$ cat src/rtl/dec_pkg.sv
// Shared decoder types: codeword width encoding and bytes-per-codeword helper.
// Width 2'b11 is not an enum member but aliases 32-bit, matching the decoder's bit-1 priority.
package dec_pkg;

    localparam int CW_MAX_W = 32;

    typedef enum logic [1:0] {
        W8  = 2'b00,
        W16 = 2'b01,
        W32 = 2'b10
    } cw_width_t;

    function automatic logic [2:0] bytes_per_cw(input cw_width_t w);
        case (w)
            W8:      return 3'd1;
            W16:     return 3'd2;
            default: return 3'd4;
        endcase
    endfunction

endpackage

$ cat src/rtl/dec_cw_out_slot.sv
// Single-entry valid/ready register for a codeword and its width; latency 1 cycle from load.
// Holds contents stable while cw_valid && !cw_ready; space allows drain and load on one edge.
module dec_cw_out_slot
    import dec_pkg::*;
(
    input  logic                clk,
    input  logic                rst_n,
    input  logic                load,
    input  logic [CW_MAX_W-1:0] load_cw,
    input  logic [1:0]          load_width,
    output logic [CW_MAX_W-1:0] codeword,
    output logic [1:0]          codeword_width,
    output logic                cw_valid,
    input  logic                cw_ready,
    output logic                space
);

    assign space = !cw_valid || cw_ready;

    always_ff @(posedge clk) begin
        if (!rst_n) begin
            codeword       <= '0;
            codeword_width <= '0;
            cw_valid       <= 1'b0;
        end else if (load) begin
            codeword       <= load_cw;
            codeword_width <= load_width;
            cw_valid       <= 1'b1;
        end else if (cw_ready) begin
            cw_valid       <= 1'b0;
        end
    end

endmodule

$ cat src/rtl/dec_codeword_assembler.sv
// Assembles LSB-first bytes into 8/16/32-bit codewords; output valid 1 cycle after the last byte.
// in_ready drops only when the final byte of a codeword would hit a full, stalled output slot.
module dec_codeword_assembler
    import dec_pkg::*;
#(
    parameter int CNT_W = 16
) (
    input  logic                clk,
    input  logic                rst_n,
    input  logic [1:0]          cfg_width,
    input  logic [7:0]          in_byte,
    input  logic                in_valid,
    input  logic                in_last,
    output logic                in_ready,
    output logic [CW_MAX_W-1:0] codeword,
    output logic [1:0]          codeword_width,
    output logic                cw_valid,
    input  logic                cw_ready,
    output logic [CNT_W-1:0]    cw_count,
    output logic [CNT_W-1:0]    drop_count
);

    logic [1:0]          cnt;
    logic [1:0]          lat_width;
    logic [CW_MAX_W-1:0] asm_q;
    logic [CW_MAX_W-1:0] asm_next;
    logic [1:0]          eff_width;
    logic [2:0]          n_bytes;
    logic                last_byte;
    logic                accept;
    logic                complete;
    logic                drop;
    logic                slot_space;

    // The first byte of a codeword uses cfg_width directly; later bytes use the latched copy.
    assign eff_width = (cnt == 2'd0) ? cfg_width : lat_width;
    assign n_bytes   = bytes_per_cw(cw_width_t'(eff_width));
    assign last_byte = ({1'b0, cnt} == (n_bytes - 3'd1));

    assign in_ready  = rst_n && !(last_byte && !slot_space);
    assign accept    = in_valid && in_ready;
    assign complete  = accept && last_byte;
    assign drop      = accept && in_last && !last_byte;
    assign asm_next  = asm_q | (CW_MAX_W'(in_byte) << {cnt, 3'b000});

    always_ff @(posedge clk) begin
        if (!rst_n) begin
            cnt        <= '0;
            lat_width  <= '0;
            asm_q      <= '0;
            cw_count   <= '0;
            drop_count <= '0;
        end else begin
            if (accept && cnt == 2'd0) begin
                lat_width <= cfg_width;
            end
            if (complete || drop) begin
                cnt   <= '0;
                asm_q <= '0;
            end else if (accept) begin
                cnt   <= cnt + 2'd1;
                asm_q <= asm_next;
            end
            if (cw_valid && cw_ready) begin
                cw_count <= cw_count + CNT_W'(1);
            end
            if (drop) begin
                drop_count <= drop_count + CNT_W'(1);
            end
        end
    end

    dec_cw_out_slot u_out_slot (
        .clk            (clk),
        .rst_n          (rst_n),
        .load           (complete),
        .load_cw        (asm_next),
        .load_width     (eff_width),
        .codeword       (codeword),
        .codeword_width (codeword_width),
        .cw_valid       (cw_valid),
        .cw_ready       (cw_ready),
        .space          (slot_space)
    );

endmodule

$ cat config.mk
export PLATFORM = asap7
export DESIGN_NAME = dec_codeword_assembler
export DESIGN_NICKNAME = d
export VERILOG_FILES = /design/src/rtl/dec_pkg.sv /design/src/rtl/dec_cw_out_slot.sv /design/src/rtl/dec_codeword_assembler.sv
export SDC_FILE = /design/constraint.sdc
export NUM_CORES = 1
export LEC_CHECK = 0
export BUFFER_PORTS_ARGS = -buffer_cell BUFx2_ASAP7_75t_R
export CAP_MARGIN = 10
export CORE_MARGIN = 1
export CORE_UTILIZATION = 55
export CORNER = TC
export DETAILED_ROUTE_END_ITERATION = 12
export PLACE_DENSITY = 0.77
export SLEW_MARGIN = 20
export SYNTH_ARGS = -nofsm -noshare
export SYNTH_HDL_FRONTEND = slang
export SYNTH_HIERARCHICAL = 1
export SYNTH_MINIMUM_KEEP_SIZE = 0
export SYNTH_SLANG_ARGS = --single-unit
$ cat constraint.sdc
# times in ps, capacitances in fF
create_clock -name clk -period 475 [get_ports clk]
set_input_delay 71.25 -clock clk [delete_from_list [all_inputs] [get_ports clk]]
set_output_delay 71.25 -clock clk [all_outputs]
set_load 0.5 [all_outputs]
; ---- After elaboration in Yosys (flattened, before gate mapping)
; Index checks and enable logic that the tools add are counted.
[word_totals]
reg_bits = 103
input_bits = 15
[op_classes]
n_addsub = 4
muxes = 4
shift = 1
reduce_logical = 18
bitwise = 2
eq_ne = 2
[op_table]
columns = cell, count
row1 = $add 16x1->16 const B, 2
row2 = $or 32x32->32, 1
row3 = $shl 8x5->32, 1
row4 = $logic_and 1x1->1, 8
row5 = $pmux 3 s2, 1
row6 = $logic_not 1->1, 4
row7 = $logic_not 2->1, 2
row8 = $eq 2x3->1, 1
row9 = $sub 3x1->3 const B, 1
row10 = $add 2x1->2 const B, 1
row11 = $eq 2x1->1 const B, 1
row12 = $logic_or 1x1->1, 2
row13 = $mux 1, 2
row14 = $mux 2, 1
row15 = $reduce_bool 2->1, 1
row16 = $reduce_or 2->1, 1
row17 = $not 1->1, 1

; ---- Logic depth before layout (Yosys ltp)
[depth]
depth_word = 14
depth_mapped = 11

; ---- Hierarchy
; The synthesis kept the hierarchy.
[modules_own_cells]
columns = module, area_per_inst_um2, cells_each, seq_area_each_um2, instances
row1 = dec_codeword_assembler, 48.872, 403, 19.829, 1
row2 = dec_cw_out_slot, 22.643, 187, 10.206, 1

; ---- Worst setup path before layout
; No wires, ideal clock.
[synth_path]
kind = register to register
from = reg cnt[0]
to = reg u_out_slot.codeword[19]
setup_ps = 17.9
arrival_time_ps = 264.5
path_buffers = 5
synth_period_minus_slack_ps = 282.5
stages_incl_launch_ff = 12
t_required_ps = 457.1
path_slack_ps = 192.5
path_cell_list = DFFHQNx1 BUFx6f NOR2x1 BUFx3 AOI22x1 AND2x2 NOR2x1 BUFx6f BUFx6f BUFx12f NOR2x1 OA21x2
[synth_via]
elab_chain_cells = 11
[synth_lines]
columns = element, line
row1 = "start, declared", dec_codeword_assembler.sv:23  ; logic [1:0] cnt;
row2 = "start signal, assigned", dec_codeword_assembler.sv:61  ; cnt <= cnt + 2'd1;
row3 = $logic_not 2->1, dec_codeword_assembler.sv:36  ; assign eff_width = (cnt == 2'd0) ? cfg_width : lat_width;
row4 = $mux 2, dec_codeword_assembler.sv:36
row5 = $eq 2x1->1 or $logic_not 2->1 (tied branches), dec_pkg.sv:14  ; case (w)
row6 = $pmux 3 s2, dec_pkg.sv:14
row7 = $sub 3x1->3, dec_codeword_assembler.sv:38  ; assign last_byte = ({1'b0, cnt} == (n_bytes - 3'd1));
row8 = $eq 2x3->1 *, dec_codeword_assembler.sv:38
row9 = $logic_and 1x1->1, dec_codeword_assembler.sv:40  ; assign in_ready = rst_n && !(last_byte && !slot_space);
row10 = $logic_not 1->1, dec_codeword_assembler.sv:40
row11 = $logic_and 1x1->1, dec_codeword_assembler.sv:40
row12 = $logic_and 1x1->1, dec_codeword_assembler.sv:41  ; assign accept = in_valid && in_ready;
row13 = $logic_and 1x1->1 *, dec_codeword_assembler.sv:42  ; assign complete = accept && last_byte;
row14 = via complete, dec_codeword_assembler.sv:31  ; logic complete;
row15 = "end signal, assigned", dec_cw_out_slot.sv:26  ; codeword <= load_cw;
row16 = "end, declared", dec_cw_out_slot.sv:11  ; output logic [CW_MAX_W-1:0] codeword,
; Mark *: on every way through the listed nets, which the timed path passes. The rest lies on a longest branch.
; A chain may end at the register's enable or synchronous reset.

; ---- Final worst setup path
[layout_path]
from = reg cnt[0]
to = out in_ready
[layout_via]
elab_chain_cells = 9
[layout_lines]
columns = element, line
row1 = $logic_not 2->1, dec_codeword_assembler.sv:36
row2 = $mux 2, dec_codeword_assembler.sv:36
row3 = $eq 2x1->1 or $logic_not 2->1 (tied branches), dec_pkg.sv:14
row4 = $pmux 3 s2, dec_pkg.sv:14
row5 = $sub 3x1->3, dec_codeword_assembler.sv:38
row6 = $eq 2x3->1 *, dec_codeword_assembler.sv:38
row7 = $logic_and 1x1->1 *, dec_codeword_assembler.sv:40
row8 = $logic_not 1->1 *, dec_codeword_assembler.sv:40
row9 = $logic_and 1x1->1 *, dec_codeword_assembler.sv:40
row10 = "end, declared", dec_codeword_assembler.sv:14  ; output logic in_ready,
; Every way passes the cells marked *; elsewhere a longest branch is shown, timed or not.

==> flow_metrics.py <==
metrics = {
    "place": {
        "dp_cells": 726,
        "io_buffer_count": 82,
        "dp_hpwl_um": 878,
        "gp_congestion": 0.530,
    },
    "timing": {
        "fin_setup_tns_ps": 0,
        "tightest_slew_ps": 185,
        "setup_violations": 0,
        "rsz0062_at_grt": "no",
        "min_period_ps": 397,
        "hold_violations": 0,
        "slew_violations": 0,
        "period_share": 0.836,
        "finalClockSkew_ps": 4.79,
        "max_slew_margin": 0.422,
        "fmax_ghz": 2.52,
    },
    "clocking": {
        "clock_tree.root_cell": "BUFx4",
        "cts_resized": 0,
        "post_cts.repair.setup_buffers": 0,
        "cts_max_level": 3,
        "cts.reportedPaths.clkPinSlew_ps": 29,
        "cts_buffers": 9,
        "cts_buffer_depth": 2,
        "clkLatencyLatePin_ps": 67,
        "hold_buffers": 0,
        "clock-sinks": 103,
        "cts_tree": "built",
    },
    "logic_synthesis": {
        "async_flop_share": 0,
        "ys_seq_elements": 103,
        "syn_inst": 590,
        "yosys.area.top_type": "DFFHQNx1",
        "avgSynthCellArea_um2": 0.121,
        "synthesis.nets": 605,
        "synth_cell_types": 35,
        "synth_flop_cell": "DFFHQNx1",
        "yosysSeqAreaShare": 0.420,
        "yosysTopAreaCellShare": 0.420,
        "yosys_warnings": 33,
        "syn_area_um2": 71.5,
        "synth_area_leaders": "DFFHQNx1, OA21x2, AND2x2, INVx1, AO21x1",
    },
    "finish": {
        "drive_above_1_share": 0.389,
        "nets": 670,
        "layout_common_cells": "INVx1, DFFHQNx1, BUFx2",
        "finalNonFillerCells": 742,
        "layout_commonest_cell": "INVx1",
        "antenna_cells": 0,
        "area_delta_synth_final_pct": 10.6,
        "postLayoutCoreUtil": 0.630,
    },
    "grt": {
        "grt.overflow.total": 0,
        "grt_pass1_wl_mm": 2.04,
        "grt_pass1_vias": 4629,
        "grtUsageTotal": 0.0853,
        "grt_max_degree": 77,
    },
    "routing": {
        "wl_per_cell_um": 1.65,
        "routed_via_density": 6.52,
        "dr_wl_m3_um": 573,
        "dr_total_vias": 4840,
        "post-route-drc-count": 0,
        "drt_iter0_markers": 98,
        "wl_m2_um": 496,
        "top_layer_used": "M5",
        "ant_nets": 0,
        "wl_m4_um": 103,
        "totalWireLength_mm": 1.22,
        "drt-pass1-iter-count": 4,
    },
    "worst_setup_path": {
        "cpPeakStageDelay_ps": 90,
        "path_delay_family": "flip-flops",
        "crit_chain": "NOR2x1 > AOI22x1 > AND2x2 > OA21x2 > BUFx2",
        "critPathLaunchType": "flop",
        "cp_num_buf_inv": 1,
        "crit_start": "cnt[0]",
        "arrival_ps": 326,
        "required_ps": 404,
        "rr_startpoint": "cnt[0]",
        "critPathCaptureType": "output pin",
        "worstSetupPathType": "flop to output pin",
        "critical_path.max_fanout": 11,
        "cpMaxStageDelayCell": "DFFHQNx1",
    },
    "pwr": {
        "power_frac_comb": 0.115,
        "ir_worst_vdd_v": 0.00219,
        "total_leakage_power_nw": 80.3,
        "p_int_uw": 342,
        "swShare": 0.261,
        "p_clk_frac": 0.307,
        "p_switching_uw": 121,
        "power_density_mw_per_mm2": 5850,
        "power_frac_seq": 0.578,
    },
    "hold_path": {
        "hp-class": "input pin to flop",
        "hp-start": "rst_n",
    },
    "flow_run": {
        "max_cap_viol_count": 0,
    },
    "floorplan": {
        "dieHeight_um": 13.4,
        "fp-row-count": 41,
        "start_util": 0.570,
        "core_um2": 126,
        "die_area_um2": 180,
        "die_width_um": 13.4,
        "io_pins": 83,
    },
    "outcome": {
        "status": "complete, no violations",
    },
}
power groups by stage:
| stage | combinational [mW] | clock, mW | sequential, mW |
|---|---|---|---|
| 2_1_floorplan | 0.0491 | 0 | 0.278 |
| 3_3_place_gp | 0.0527 | 0 | 0.279 |
| 3_5_place_dp | 0.0532 | 0 | 0.279 |
| 4_1_cts | 0.0534 | 0.144 | 0.268 |
| 5_1_grt | 0.0562 | 0.152 | 0.268 |
| 6_report | 0.0532 | 0.142 | 0.268 |
area by class of cell:
class | instances | area (um^2)
Multi-Input combinational cell | 347 | 33.8
Inverter | 109 | 4.77
Sequential cell | 103 | 30.0
Clock inverter | 3 | 0.496
Clock buffer | 13 | 1.43
Fill cell | 713 | 46.4
Tap cell | 82 | 2.39
Timing Repair Buffer | 85 | 6.24
Yosys cell counts, types with 5 or more instances:
master / instances
AND2x2: 62
AND3x1: 34
AO21x1: 48
BUFx2: 17
BUFx3: 7
BUFx6f: 5
DFFHQNx1: 103
INVx1: 109
NAND2x1: 17
NOR2x1: 43
OA211x2: 15
OA21x2: 57
OAI21x1: 9
OR2x2: 6
OR3x1: 15
OR4x1: 8
XNOR2x2: 8
flip-flops by register name, indices dropped and copies added, names as in the netlist:
| signal | count |
|---|---|
| asm_q | 32 |
| u_out_slot/codeword | 32 |
| cw_count | 16 |
| drop_count | 16 |
| cnt | 2 |
| lat_width | 2 |
| u_out_slot/codeword_width | 2 |
| u_out_slot/cw_valid | 1 |
worst register-to-register path: cells and delay by family (launching register included):
family | cells | stage delay [ps]
flops | 1 | 90
buf+inv | 1 | 45
simple gates | 4 | 163
compound gates | 2 | 63
path summary, 6_finish.rpt:
path | to | slack, ps | depth (start not counted)
worst max register to register | u_out_slot/codeword[14] | 111 | 7
worst min-delay path | drop_count[7] | 31 | 3
worst min register to register | asm_q[9] | 68 | 2
worst max-delay path | in_ready | 78 | 5
layer usage:
metal	track usage	vias up
M7	0	-
M6	0	0
M5	0.0342	0
M4	0.0232	62
M3	0.162	247
M2	0.199	2506
M1	-	2025
logic make-up after synthesis:
kind of cell | share of synthesized area
buffers and inverters | 0.108
and+or+nand+nor | 0.261
DFF | 0.420
AOI/OAI and AO/OA | 0.191
xor gates and xnor gates | 0.0204
stage by stage:
stage                     cell area (um^2)  setup slack [ps]  hold slack (ps)  total power, mW
after floorplan                       71.5               193             66.4            0.327
after global placement                77.2               130             67.8            0.332
after detailed placement              77.2               123             67.8            0.332
after CTS                             79.1              78.4             29.2            0.465
after global routing                  79.1              63.9             28.2            0.476
final                                 79.1              77.8             30.6            0.463
No activity file was read; power rests on OpenSTA's default activity.
